$ cat src/rtl/boot_pkg.sv
// Shared types and constants for the instruction-memory boot loader.
//   boot_state_t       : loader FSM state encoding
//   BOOT_DEPTH         : instruction SRAM words, also the largest legal LENGTH
//   BOOT_ADDR_W        : instruction SRAM address width
//   BOOT_WIDTH         : stream / SRAM data word width
//   boot_csum_fold()   : folds one payload word into the running XOR checksum
//   boot_state_accepts(): states in which the stream port is ready
package boot_pkg;

  typedef enum logic [2:0] {
    IDLE  = 3'd0,
    LEN   = 3'd1,
    LOAD  = 3'd2,
    CHECK = 3'd3,
    DONE  = 3'd4,
    ERROR = 3'd5
  } boot_state_t;

  localparam int BOOT_DEPTH  = 2048;
  localparam int BOOT_ADDR_W = 11;
  localparam int BOOT_WIDTH  = 32;

  // Running frame checksum is a plain XOR of every payload word.
  function automatic logic [BOOT_WIDTH-1:0] boot_csum_fold(
    input logic [BOOT_WIDTH-1:0] acc,
    input logic [BOOT_WIDTH-1:0] word
  );
    return acc ^ word;
  endfunction

  // The stream port takes words only while a frame is in flight.
  function automatic logic boot_state_accepts(input boot_state_t st);
    logic acc_s;
    case (st)
      LEN, LOAD, CHECK: acc_s = 1'b1;
      default:          acc_s = 1'b0;
    endcase
    return acc_s;
  endfunction

endpackage

$ cat src/rtl/boot_sram_wr_port.sv
// Registered SRAM write-port strobe generator for the boot loader.
// A write request in cycle N becomes a one-cycle active-low CEn/WEn strobe
// with matching address/data in cycle N+1; strobes return high otherwise.
// Ports:
//   clk, rst          clock, asynchronous active-low reset
//   wr_en             request a write this cycle
//   wr_addr, wr_data  address / data of the requested write
//   mem_cen, mem_wen  SRAM chip / write enable, active-low, registered
//   mem_a, mem_d      SRAM address / write data, registered
module boot_sram_wr_port #(
  parameter int WIDTH  = 32,
  parameter int ADDR_W = 11
) (
  input  logic              clk,
  input  logic              rst,
  input  logic              wr_en,
  input  logic [ADDR_W-1:0] wr_addr,
  input  logic [WIDTH-1:0]  wr_data,
  output logic              mem_cen,
  output logic              mem_wen,
  output logic [ADDR_W-1:0] mem_a,
  output logic [WIDTH-1:0]  mem_d
);

  logic              cen_r;
  logic              wen_r;
  logic [ADDR_W-1:0] a_r;
  logic [WIDTH-1:0]  d_r;

  // Strobe register: one-cycle write pulse per request, A/D held between writes.
  always_ff @(posedge clk or negedge rst) begin
    if (!rst) begin
      cen_r <= 1'b1;
      wen_r <= 1'b1;
      a_r   <= {ADDR_W{1'b0}};
      d_r   <= {WIDTH{1'b0}};
    end else if (wr_en) begin
      cen_r <= 1'b0;
      wen_r <= 1'b0;
      a_r   <= wr_addr;
      d_r   <= wr_data;
    end else begin
      cen_r <= 1'b1;
      wen_r <= 1'b1;
    end
  end

  assign mem_cen = cen_r;
  assign mem_wen = wen_r;
  assign mem_a   = a_r;
  assign mem_d   = d_r;

endmodule

$ cat src/rtl/imem_boot_loader.sv
// Boot-time program loader for the core's instruction SRAM.
// Receives a framed stream (LENGTH, LENGTH payload words, XOR checksum) on a
// valid/ready port, writes the payload to SRAM addresses 0..LENGTH-1 and
// releases the core from reset only when the checksum matches.
// Ports:
//   clk, rst       clock, asynchronous active-low reset
//   start          one-cycle pulse, begins a load from IDLE/DONE/ERROR
//   s_valid/s_data stream word offered by the source
//   s_ready        loader consumes s_data this cycle when s_valid is high
//   mem_cen/wen    SRAM strobes, active-low, one cycle per write
//   mem_a/mem_d    SRAM address / write data
//   core_rst       active-low core reset, high only after a good load
//   busy           frame in flight (LEN, LOAD, CHECK)
//   done / error   load passed / load failed (error sticky until start)
//   words_loaded   payload words written in the current frame
module imem_boot_loader
  import boot_pkg::*;
#(
  parameter int WIDTH  = BOOT_WIDTH,
  parameter int ADDR_W = BOOT_ADDR_W,
  parameter int DEPTH  = BOOT_DEPTH
) (
  input  logic              clk,
  input  logic              rst,
  input  logic              start,
  input  logic              s_valid,
  input  logic [WIDTH-1:0]  s_data,
  output logic              s_ready,
  output logic              mem_cen,
  output logic              mem_wen,
  output logic [ADDR_W-1:0] mem_a,
  output logic [WIDTH-1:0]  mem_d,
  output logic              core_rst,
  output logic              busy,
  output logic              done,
  output logic              error,
  output logic [ADDR_W:0]   words_loaded
);

  localparam int CNT_W = ADDR_W + 1;

  boot_state_t      state_r;
  boot_state_t      state_nxt_s;
  logic [CNT_W-1:0] length_r;
  logic [CNT_W-1:0] words_loaded_r;
  logic [WIDTH-1:0] checksum_r;
  logic             s_ready_r;
  logic             busy_r;
  logic             done_r;
  logic             error_r;
  logic             core_rst_r;

  logic             xfer_s;
  logic             start_ok_s;
  logic             len_xfer_s;
  logic             load_xfer_s;
  logic             last_word_s;
  logic             len_zero_s;
  logic             len_over_s;
  logic             csum_ok_s;
  logic [CNT_W-1:0] words_inc_s;

  // s_ready is registered from the next state, so a transfer is simply
  // valid & ready with no combinational path from s_valid back to s_ready.
  assign xfer_s      = s_valid & s_ready_r;
  assign start_ok_s  = start & ((state_r == IDLE) | (state_r == DONE) | (state_r == ERROR));
  assign len_xfer_s  = xfer_s & (state_r == LEN);
  assign load_xfer_s = xfer_s & (state_r == LOAD);
  assign words_inc_s = words_loaded_r + CNT_W'(1);
  // >= rather than == so a corrupted count can never run the frame past LENGTH.
  assign last_word_s = (words_inc_s >= length_r);
  assign len_zero_s  = (s_data == WIDTH'(0));
  assign len_over_s  = (s_data > WIDTH'(DEPTH));
  assign csum_ok_s   = (s_data == checksum_r);

  // Next-state logic of the frame FSM.
  always_comb begin
    state_nxt_s = state_r;
    case (state_r)
      IDLE, DONE, ERROR: begin
        if (start) begin
          state_nxt_s = LEN;
        end else begin
          state_nxt_s = state_r;
        end
      end
      LEN: begin
        if (xfer_s) begin
          if (len_zero_s) begin
            state_nxt_s = CHECK;
          end else if (len_over_s) begin
            state_nxt_s = ERROR;
          end else begin
            state_nxt_s = LOAD;
          end
        end else begin
          state_nxt_s = LEN;
        end
      end
      LOAD: begin
        if (xfer_s && last_word_s) begin
          state_nxt_s = CHECK;
        end else begin
          state_nxt_s = LOAD;
        end
      end
      CHECK: begin
        if (xfer_s) begin
          if (csum_ok_s) begin
            state_nxt_s = DONE;
          end else begin
            state_nxt_s = ERROR;
          end
        end else begin
          state_nxt_s = CHECK;
        end
      end
      default: begin
        state_nxt_s = IDLE;
      end
    endcase
  end

  // State register plus status outputs registered from the next state, so
  // done/core_rst rise the cycle after the checksum transfer.
  always_ff @(posedge clk or negedge rst) begin
    if (!rst) begin
      state_r    <= IDLE;
      s_ready_r  <= 1'b0;
      busy_r     <= 1'b0;
      done_r     <= 1'b0;
      error_r    <= 1'b0;
      core_rst_r <= 1'b0;
    end else begin
      state_r    <= state_nxt_s;
      s_ready_r  <= boot_state_accepts(state_nxt_s);
      busy_r     <= boot_state_accepts(state_nxt_s);
      done_r     <= (state_nxt_s == DONE);
      error_r    <= (state_nxt_s == ERROR);
      core_rst_r <= (state_nxt_s == DONE);
    end
  end

  // Frame length: only the low CNT_W bits matter, oversize lengths go to ERROR.
  always_ff @(posedge clk or negedge rst) begin
    if (!rst) begin
      length_r <= {CNT_W{1'b0}};
    end else if (start_ok_s) begin
      length_r <= {CNT_W{1'b0}};
    end else if (len_xfer_s) begin
      length_r <= s_data[CNT_W-1:0];
    end else begin
      length_r <= length_r;
    end
  end

  // Running XOR checksum and saturating payload word counter.
  always_ff @(posedge clk or negedge rst) begin
    if (!rst) begin
      checksum_r     <= {WIDTH{1'b0}};
      words_loaded_r <= {CNT_W{1'b0}};
    end else if (start_ok_s) begin
      checksum_r     <= {WIDTH{1'b0}};
      words_loaded_r <= {CNT_W{1'b0}};
    end else if (load_xfer_s && (words_loaded_r < length_r)) begin
      checksum_r     <= boot_csum_fold(checksum_r, s_data);
      words_loaded_r <= words_inc_s;
    end else begin
      checksum_r     <= checksum_r;
      words_loaded_r <= words_loaded_r;
    end
  end

  // Each accepted payload word is written at the current word index.
  boot_sram_wr_port #(
    .WIDTH  (WIDTH),
    .ADDR_W (ADDR_W)
  ) u_wr_port (
    .clk     (clk),
    .rst     (rst),
    .wr_en   (load_xfer_s),
    .wr_addr (words_loaded_r[ADDR_W-1:0]),
    .wr_data (s_data),
    .mem_cen (mem_cen),
    .mem_wen (mem_wen),
    .mem_a   (mem_a),
    .mem_d   (mem_d)
  );

  assign s_ready      = s_ready_r;
  assign busy         = busy_r;
  assign done         = done_r;
  assign error        = error_r;
  assign core_rst     = core_rst_r;
  assign words_loaded = words_loaded_r;

endmodule

$ cat config.mk
export PLATFORM = ihp-sg13g2
export DESIGN_NAME = imem_boot_loader
export DESIGN_NICKNAME = d
export VERILOG_FILES = /design/src/rtl/boot_pkg.sv /design/src/rtl/boot_sram_wr_port.sv /design/src/rtl/imem_boot_loader.sv
export SDC_FILE = /design/constraint.sdc
export NUM_CORES = 1
export LEC_CHECK = 0
export BUFFER_PORTS_ARGS = -buffer_cell sg13g2_buf_2
export CORE_MARGIN = 25
export CORE_UTILIZATION = 45
export CTS_CLUSTER_SIZE = 8
export DETAILED_ROUTE_END_ITERATION = 8
export PLACE_DENSITY = 0.67
export SLEW_MARGIN = 15
export SYNTH_ARGS = -nofsm -noshare
export SYNTH_HDL_FRONTEND = slang
export SYNTH_SLANG_ARGS = --single-unit
export TNS_END_PERCENT = 50
$ cat constraint.sdc
create_clock -name clk -period 1.71 [get_ports clk]
set_input_delay 0.342 -clock clk [delete_from_list [all_inputs] [get_ports clk]]
set_output_delay 0.342 -clock clk [all_outputs]
set_load 0.02 [all_outputs]
==> impl_metrics.toml, run 1 <==
[synthesis]
ys_seq_area_frac = 0.492
synthesis.nets = 672
synth.largest_area_cell = "dfrbpq_1"
yosys_most_used_dff = "dfrbpq_1"
synth_cell_types = 33
synth.avg_cell_area_sq_um = 16.6
syn_area_sq_um = 10600
syn_inst = 636
yosysWarnings = 1
synth_seq_cells = 106
synth_top_area_frac = 0.492
synthTopCellsByArea = "dfrbpq_1 49%, o21ai_1 9.9%, mux2_1 6.2%"

[power]
power.internal_w = 0.00536
power_density_nw_per_um2 = 542
ir_drop_mv = 11.2
p_comb_frac = 0.129
p_leak_nw = 743
p_sw_frac = 0.201
p_sw_w = 0.00135
p_clk_frac = 0.318
seq_power_share = 0.552

[clocking]
clockBufferDepth = 2
path_clk_slew_ns = 0.03
cts_tree = "done"
cts_max_level = 4
ctsHoldBuffers = 0
cts.sinks = 106
numCtsBuffers = 17
clk_latency_ns = 0.31
cts-root-buf = "buf_8"

[floorplanning]
tap_cells = 0
row_count = 40
die_area_sq_um = 41300
floorplan.io_pins = 98
core-area_sq_um = 23100
die_w_um = 203
start_util = 0.457
die_h_um = 203

[drt]
wl_metal2_mm = 12.2
drt-pass1-iter-count = 4
detail-route-antenna-nets = 0
first_iter_violations = 274
vias = 5085
vias_per_cell = 6.36
wl_metal3_mm = 10.3
wl_metal4_um = 836
remaining_drc_errors = 0
avgRoutedWirePerCell_um = 29.1
routed_wl_mm = 23.3

[grt]
grt_max_degree = 17
grt_overflow = 0
grt_pass1_vias = 5242
grt_usage = 0.0762
antenna_found_initial = 0
grt_pass1_wl_mm = 36.2

[setup_path]
worst_setup_path_end_kind = "register"
arrival_ns = 1.76
crit_required_ns = 1.89
crit_path_start_kind = "register"
worstSetupPathType = "reg2reg"
crit_path_max_fanout = 6

[final_layout]
layout.nets = 832
seq_area_sq_um = 5190
final_util = 0.536
finalInstanceArea_sq_um = 12400
antennaDiodeCount = 0
drive_gt1_frac = 0.175
areaGrowthSynthToFinish_pct = 17.2
multi_input_area_sq_um = 4650
fill_cells = 1283

[placement]
io_buffers = 97
place.gp.congestion = 0.537
hpwl_mm = 18.5
place_ws_ns = -0.0371
place_area_sq_um = 11500

[sta]
period_minus_slack_ns = 1.58
drv_fanout = 1
layout_setup_ws_ns = 0.130
maxClockFrequency_mhz = 633
rsz0062_at_grt = "true"
final_max_slew_viol_count = 0
finClkSkew_ns = 0.0106
setup_viol = 0
slew_headroom = 0.868
worstMarginPinSlew_ns = 0.331
period_share = 0.924
hold_viol = 0

[outcome]
status = "complete, but fails checks"
violations = "fanout limit"

[min_path]
hold_class = "in2reg"

[flow_run]
drv_cap = 0
[worst paths after layout]
path                                                 from                              to  slack (ns)  cells after the start
setup / recovery              words_loaded[1]$_DFFE_PN0P_            state_r[0]$_DFF_PN0_        0.13                     10
max in group asynchronous                             rst     words_loaded[5]$_DFFE_PN0P_        0.89                      3
min in group asynchronous                             rst    words_loaded[11]$_DFFE_PN0P_        0.49                      2
setup reg to reg              words_loaded[1]$_DFFE_PN0P_            state_r[0]$_DFF_PN0_        0.13                     10
hold reg to reg            u_wr_port.mem_a[5]$_DFFE_PN0P_  u_wr_port.mem_a[5]$_DFFE_PN0P_        0.28                      2
hold / removal                                 s_data[24]      checksum_r[24]$_DFFE_PN0P_        0.25                      3
[sequential cells by signal, summed over array words and instances (netlist names), 3 cells and up]
| register | flops |
|---|---|
| length_r | 12 |
| words_loaded | 12 |
| u_wr_port.mem_d | 32 |
| checksum_r | 32 |
| u_wr_port.mem_a | 11 |
| state_r | 3 |
[layout by cell type (no fill, tap or decap), types with 6 or more instances in the layout]
| master | synthesis | layout |
|---|---|---|
| buf_1 | 22 | 81 |
| nor4_1 | 15 | 15 |
| nand4_1 | 8 | 8 |
| nand2b_1 | 23 | 23 |
| nor3_1 | 14 | 14 |
| mux2_1 | 36 | 36 |
| xor2_1 | 27 | 27 |
| dfrbpq_1 | 106 | 105 |
| inv_1 | 16 | 22 |
| nor2_1 | 55 | 53 |
| o21ai_1 | 115 | 115 |
| nor2b_1 | 14 | 14 |
| nand3_1 | 18 | 18 |
| a221oi_1 | 7 | 7 |
| buf_2 | 17 | 112 |
| xnor2_1 | 11 | 11 |
| or3_1 | 6 | 6 |
| a21oi_1 | 19 | 19 |
| buf_16 | 0 | 16 |
| nand2_1 | 66 | 66 |
[cell type report]
cell class,instances,area share
clock buffer,17,0.0606
clock inverter,6,0.00264
inverter,17,0.00762
multi-input combinational,458,0.376
sequential,106,0.420
timing repair buffer,196,0.134
[worst max-delay path: stages (launching register included)]
cell	delay (ns)
dfrbpq_1	0.24
nand3_1	0.11
buf_4	0.11
nor3_2	0.17
a22oi_1	0.13
a221oi_1	0.27
nand3_1	0.13
a21oi_1	0.09
nor4_1	0.07
o21ai_1	0.06
nand3_1	0.08
[cells in the mapped netlist, types with 2 or more instances]
cell type,n
mux2_1,36
buf_8,9
dfrbpq_1,106
nor2_1,55
and2_1,3
buf_1,22
nor4_1,15
a21oi_1,19
nand3_1,18
a221oi_1,7
nor2b_1,14
o21ai_1,115
nand3b_1,4
or2_1,2
or3_1,6
xnor2_1,11
nor3_1,14
nand4_1,8
xor2_1,27
nand2_1,66
buf_2,17
and3_1,2
a21o_1,5
nand2b_1,23
inv_1,16
buf_4,7
a22oi_1,3
[per-layer routing]
layer	GRT usage	vias to the layer above	share of wire
Metal5	0	-	0
Metal4	0.00254	0	0.036
Metal3	0.120	154	0.44
Metal2	0.190	2340	0.52
Metal1	-	2591	-
[power groups by stage]
stage | Sequential (W) | Combinational [W] | Clock [W]
floorplan | 0.00368 | 0.000641 | 0
global placement | 0.00373 | 0.000820 | 0
detailed placement | 0.00374 | 0.000844 | 0
CTS | 0.00371 | 0.000857 | 0.00218
global route | 0.00373 | 0.000968 | 0.00227
finish | 0.00371 | 0.000868 | 0.00214
[timing repair]
| action | CTS | global route |
|---|---|---|
| pin swaps | 0 | 1 |
| endpoints found under the setup margin | 1 | 42 |
| setup buffers | 2 | 1 |
| gates resized for setup | 1 | 14 |
[cells by family (layout without fill, tap and decap cells)]
family                    Yosys count  after routing  share of synthesized area
AOI/OAI and AO/OA                 150            150                      0.135
xor gates and xnor gates           38             38                     0.0523
buffers and inverters              72            236                     0.0684
and+or+nand+nor                   234            234                      0.190
DFF                               106            106                      0.492
muxes                              36             36                     0.0619
[metrics by stage]
stage          total power, W  hold WS (ns)  std cells  TNS, ns
3_3_place_gp          0.00455         0.271        774  -0.0488
4_1_cts               0.00675         0.226        799        0
3_5_place_dp          0.00458         0.276        774  -0.0371
5_1_grt               0.00697         0.200        800  -0.0122
2_1_floorplan         0.00432         0.280        636        0
6_report              0.00671         0.245        800        0
Note: power is estimated with default switching activity, not from simulation.
==> run 2, diff against run 1 <==
--- a/config.mk
+++ b/config.mk
@@ -7,9 +7,10 @@
 export LEC_CHECK = 0
 export BUFFER_PORTS_ARGS = -buffer_cell sg13g2_buf_2
-export CORE_MARGIN = 25
+export CORE_MARGIN = 22
 export CORE_UTILIZATION = 45
 export CTS_CLUSTER_SIZE = 8
 export DETAILED_ROUTE_END_ITERATION = 8
 export PLACE_DENSITY = 0.67
+export SETUP_SLACK_MARGIN = 0.02
 export SLEW_MARGIN = 15
 export SYNTH_ARGS = -nofsm -noshare
==> constraint.sdc (replaced) <==
create_clock -name clk -period 1.71 [get_ports clk]
set_input_delay 0.342 -clock clk [delete_from_list [all_inputs] [get_ports clk]]
set_output_delay 0.342 -clock clk [all_outputs]
set_load 0.1 [all_outputs]
==> run 2 against run 1 <==
The run still ends with fanout limit unresolved. Hold slack better by 0.0086 ns. First-iteration DRC count is 1.1% higher. Core utilization is 0.39 points higher. Highest routed layer is now Metal5. Via count is 0.67% higher. Clock power hardly changed. Global-route usage is 0.51 points higher. Largest cell class unchanged. Largest power group unchanged. Sequential share of layout area is 0.18 points lower. Register-to-register slack hardly changed. Critical endpoint unchanged. Non-clock buffer count is 6 higher. Setup slack worse by 0.0046 ns. Die area is 5.8% lower.
==> impl_metrics.toml, run 2 (synthesized netlist as in run 1, its figures left out) <==
[sta]
setup_viol = 0
rsz0062_at_grt = "false"
period_minus_slack_ns = 1.58
hold_viol = 0
drv_fanout = 1
slew_headroom = 0.867
worstMarginPinSlew_ns = 0.334
whs_ns = 0.254
layout_setup_ws_ns = 0.125
final_max_slew_viol_count = 0
maxClockFrequency_mhz = 631
finClkSkew_ns = 0.0105
period_share = 0.927

[grt]
grt_max_degree = 17
grt_overflow = 0
grt_usage = 0.0813
antenna_found_initial = 0
grt_pass1_wl_mm = 35.9
grt_pass1_vias = 5235

[setup_path]
arrival_ns = 1.77
crit_path_start_kind = "register"
timing.critical_path.buf_inv = 1
worst_setup_path_end_kind = "register"
path_cells = "buf_1 > nand4_1 > nor2_1 > xnor2_1 > a221oi_1 > nor2b_1 > nor4_2 > o21ai_1 > nand3_1"
worstSetupPathType = "reg2reg"
path_delay_family = "simple AND/OR/NAND/NOR gates"
crit_slowest_cell = "dfrbpq_1"
crit_required_ns = 1.90
max_stage_delay_ns = 0.23
rrSetupSlack_ns = 0.13
crit-reg2reg-launch = "words_loaded[8]$_DFFE_PN0P_"
rr_endpoint = "state_r[0]$_DFF_PN0_"
crit_path_max_fanout = 8
r2r_cells = 9

[clocking]
clockBufferDepth = 2
path_clk_slew_ns = 0.03
clk_latency_ns = 0.31
ctsHoldBuffers = 0
cts_max_level = 4
cts-root-buf = "buf_8"
cts.sinks = 106
numCtsBuffers = 17
cts_tree = "done"

[final_layout]
final_common_cell = "o21ai_1"
antennaDiodeCount = 0
finalInstanceArea_sq_um = 12500
seq_area_sq_um = 5210
multi_input_area_sq_um = 4660
final_util = 0.540
areaGrowthSynthToFinish_pct = 18.1
layout.nets = 838
fill_cells = 1281
drive_gt1_frac = 0.187
final_cell_mix = "115 x o21ai_1, 113 x buf_2, 97 x dfrbpq_1"
fin_cells = 806

[placement]
place.gp.congestion = 0.539
io_buffers = 97
place_ws_ns = -0.0631
dp_cells = 778
place_area_sq_um = 11600
hpwl_mm = 18.5

[floorplanning]
tap_cells = 0
start_util = 0.457
die_h_um = 197
floorplan.io_pins = 98
die_area_sq_um = 38900
row_count = 40
die_w_um = 197
core-area_sq_um = 23100

[drt]
vias_per_cell = 6.35
routed_wl_mm = 23.4
first_iter_violations = 277
remaining_drc_errors = 0
detail-route-antenna-nets = 0
avgRoutedWirePerCell_um = 29.0
vias = 5119
drt-pass1-iter-count = 4

[power]
p_comb_frac = 0.144
p_leak_nw = 741
seq_power_share = 0.543
p_sw_w = 0.00144
ir_drop_mv = 11.3
power.internal_w = 0.00538
p_sw_frac = 0.211
power_density_nw_per_um2 = 547
p_clk_frac = 0.313

[min_path]
holdCritStartpoint = "s_data[30]"
min_to = "checksum_r[30]$_DFFE_PN0P_"
whs_path_depth = 3
hold_class = "in2reg"

[flow_run]
drv_cap = 0

[outcome]
status = "complete, but fails checks"
violations = "fanout limit"
[run 2: changes by cell type in the layout (fill, tap and decap cells not counted), sizes merged]
cell / delta
buf: +6
[run 2: how the worst max path moves through the flow]
| stage | cells after the start | slack (ns) | start | endpoint |
|---|---|---|---|---|
| after floorplan | 11 | -0.007 | words_loaded[4]$_DFFE_PN0P_ | state_r[0]$_DFF_PN0_ |
| after global placement | 10 | -0.01 | s_data[14] | busy$_DFF_PN0_ |
| after detailed placement | 10 | -0.06 | s_data[14] | busy$_DFF_PN0_ |
| after CTS | 11 | 0.04 | words_loaded[7]$_DFFE_PN0P_ | checksum_r[24]$_DFFE_PN0P_ |
| after global routing | 10 | 0.02 | words_loaded[6]$_DFFE_PN0P_ | state_r[0]$_DFF_PN0_ |
| final | 9 | 0.13 | words_loaded[8]$_DFFE_PN0P_ | state_r[0]$_DFF_PN0_ |
[run 2: what timing repair did]
item                                    CTS  global route
setup buffers                             0             5
gates resized for setup                   0            15
endpoints found under the setup margin    0            41
[run 2: layout make-up]
type	count	share of cell area
flip-flops and latches	106	0.418
multi-input cells	458	0.374
repair buffers	202	0.138
clock buffers	17	0.0601
inverters	17	0.00757
clock inverters	6	0.00262
[run 2: routing by layer]
metal	GRT usage	up-vias	routed length [um]
Metal2	0.205	2371	12300
Metal5	0	-	18
Metal1	-	2599	-
Metal3	0.129	147	10300
Metal4	0	2	826
[run 2: worst min-delay path, cell delays in order]
cell,delay (ns)
buf_2,0.09
nand2_1,0.04
o21ai_1,0.05
[run 2: power groups by stage]
stage               combinational (W)  sequential [W]  clock (W)
CTS                          0.000948         0.00370    0.00217
global placement             0.000918         0.00373          0
finish                       0.000984         0.00371    0.00213
detailed placement           0.000939         0.00373          0
floorplan                    0.000668         0.00374          0
global route                  0.00108         0.00372    0.00226
[run 2: stage by stage]
step                total power [W]  TNS [ns]
global placement            0.00464   -0.0110
CTS                         0.00682         0
floorplan                   0.00441  -0.00707
detailed placement          0.00467   -0.0631
global route                0.00706         0
finish                      0.00682         0
==> run 3, diff against run 2 <==
- clock period: 1.71 -> 1.66 ns (I/O delays scaled with it)
==> run 3 against run 2 <==
The run still ends with fanout limit unresolved. Maximum frequency grew 1.9%. Critical endpoint is now busy$_DFF_PN0_. Non-clock buffer count grew 21. Hold slack worse by 0.013 ns. Highest routed layer is now Metal4. First-iteration DRC count increased by 26%. Count of clock-buffer cells in the layout grew 9. Core utilization is 1.5 points higher. Final cell count up 3.7%. Critical path depth unchanged.
==> impl_metrics.toml, run 3 (synthesized netlist as in run 1, its figures left out) <==
[clocking]
path_clk_slew_ns = 0.03
numCtsBuffers = 17
clockBufferDepth = 2
cts_tree = "done"
cts.sinks = 106
cts_max_level = 4
clk_latency_ns = 0.30
cts-root-buf = "buf_8"
ctsHoldBuffers = 0

[placement]
place.gp.congestion = 0.537
io_buffers = 97
dp_cells = 789
hpwl_mm = 18.6

[setup_path]
path_cells = "xor2_1 > nor4_1 > nand4_1 > nor3_1 > nand4_1 > nand3_1 > nor2b_1 > nor2b_1 > nor2_1"
arrival_ns = 1.73
crit_required_ns = 1.84
crit_path_start_kind = "register"
worstSetupPathType = "reg2reg"
worst_setup_path_end_kind = "register"
max_stage_delay_ns = 0.28
crit_path_max_fanout = 4
crit_slowest_cell = "nor4_1"

[final_layout]
multi_input_area_sq_um = 4670
fill_cells = 1295
seq_area_sq_um = 5220
areaGrowthSynthToFinish_pct = 21.3
layout.nets = 859
fin_cells = 836
antennaDiodeCount = 0
drive_gt1_frac = 0.202
final_cell_mix = "115 x o21ai_1, 115 x buf_2, 105 x buf_1"

[grt]
grt_pass1_wl_mm = 35.9
grt_overflow = 0
antenna_found_initial = 0
grt_pass1_vias = 5307
grt_usage = 0.0805
grt_max_degree = 17

[sta]
final_max_slew_viol_count = 0
hold_viol = 0
finClkSkew_ns = 0.00291
maxClockFrequency_mhz = 643
period_minus_slack_ns = 1.56
rsz0062_at_grt = "true"
tns_ns = 0
period_share = 0.937
drv_fanout = 1
slew_headroom = 0.866
worstMarginPinSlew_ns = 0.337
setup_viol = 0

[power]
ir_drop_mv = 17.0
power.internal_w = 0.00561
p_sw_w = 0.00150
p_sw_frac = 0.211
power_density_nw_per_um2 = 556
p_clk_frac = 0.320
p_comb_frac = 0.143
p_leak_nw = 717
seq_power_share = 0.537

[floorplanning]
row_count = 40
floorplan.io_pins = 98
die_area_sq_um = 38900
die_w_um = 197
die_h_um = 197
start_util = 0.457
tap_cells = 0
core-area_sq_um = 23100

[drt]
remaining_drc_errors = 0
vias_per_cell = 6.20
detail-route-antenna-nets = 0
avgRoutedWirePerCell_um = 28.1
first_iter_violations = 349
routed_wl_mm = 23.5
drt-pass1-iter-count = 5
vias = 5182

[flow_run]
drv_cap = 0

[outcome]
violations = "fanout limit"
status = "complete, but fails checks"

[min_path]
hold_class = "in2reg"
==> run 3: power by group through the flow <==
| stage | Sequential, W | Combinational [W] | Clock [W] |
|---|---|---|---|
| global route | 0.00384 | 0.00112 | 0.00242 |
| floorplan | 0.00385 | 0.000688 | 0 |
| CTS | 0.00382 | 0.000983 | 0.00233 |
| finish | 0.00382 | 0.00102 | 0.00228 |
| detailed placement | 0.00385 | 0.000973 | 0 |
| global placement | 0.00384 | 0.000943 | 0 |
==> run 3: critical path: cells and delay by family, from the launching register on <==
kind,cells,cell delay [ns]
simple gates,8,1.12
flops,1,0.19
xor+xnor,1,0.12
==> run 3: through the flow <==
stage | setup WS [ns] | instance area (sq um) | util | total power [W] | hold WS [ns]
after detailed placement | -0.103 | 11700 | 0.506 | 0.00482 | 0.275
final | 0.105 | 12800 | 0.555 | 0.00712 | 0.241
after floorplan | 0.0314 | 10600 | - | 0.00454 | 0.280
after global routing | 0.0130 | 12800 | 0.555 | 0.00738 | 0.217
after global placement | -0.0756 | 11700 | 0.506 | 0.00478 | 0.270
after CTS | 0.0403 | 12600 | 0.544 | 0.00713 | 0.214
==> run 3: worst paths after layout <==
path                                                start                               to  slack [ns]  cells past startpoint
hold reg to reg            u_wr_port.mem_a[8]$_DFFE_PN0P_   u_wr_port.mem_a[8]$_DFFE_PN0P_        0.28                      2
setup / recovery               checksum_r[14]$_DFFE_PN0P_                   busy$_DFF_PN0_        0.10                      9
setup reg to reg               checksum_r[14]$_DFFE_PN0P_                   busy$_DFF_PN0_        0.10                      9
hold / removal                                 s_data[29]       checksum_r[29]$_DFFE_PN0P_        0.24                      3
min in group asynchronous                             rst  u_wr_port.mem_d[18]$_DFFE_PN0P_        0.29                      1
max in group asynchronous                             rst   u_wr_port.mem_d[1]$_DFFE_PN0P_        0.89                      3
==> run 3: final cells by class <==
| cell class | instances | area share |
|---|---|---|
| timing repair buffer | 223 | 0.154 |
| sequential | 106 | 0.408 |
| clock inverter | 6 | 0.00255 |
| multi-input combinational | 458 | 0.365 |
| clock buffer | 26 | 0.0636 |
| inverter | 17 | 0.00765 |
==> run 3: repair_timing <==
item,CTS,global route
resized for setup,3,27
setup endpoints to repair,18,38
pin swaps,0,16
setup buffers,1,14
==> run 3: metal layers <==
| layer | share of wire | up-vias | wire [um] | global-route usage |
|---|---|---|---|---|
| Metal1 | - | 2653 | - | - |
| Metal3 | 0.42 | 161 | 9900 | 0.121 |
| Metal4 | 0.037 | 0 | 868 | 0 |
| Metal5 | 0 | - | 0 | 0 |
| Metal2 | 0.54 | 2368 | 12700 | 0.211 |
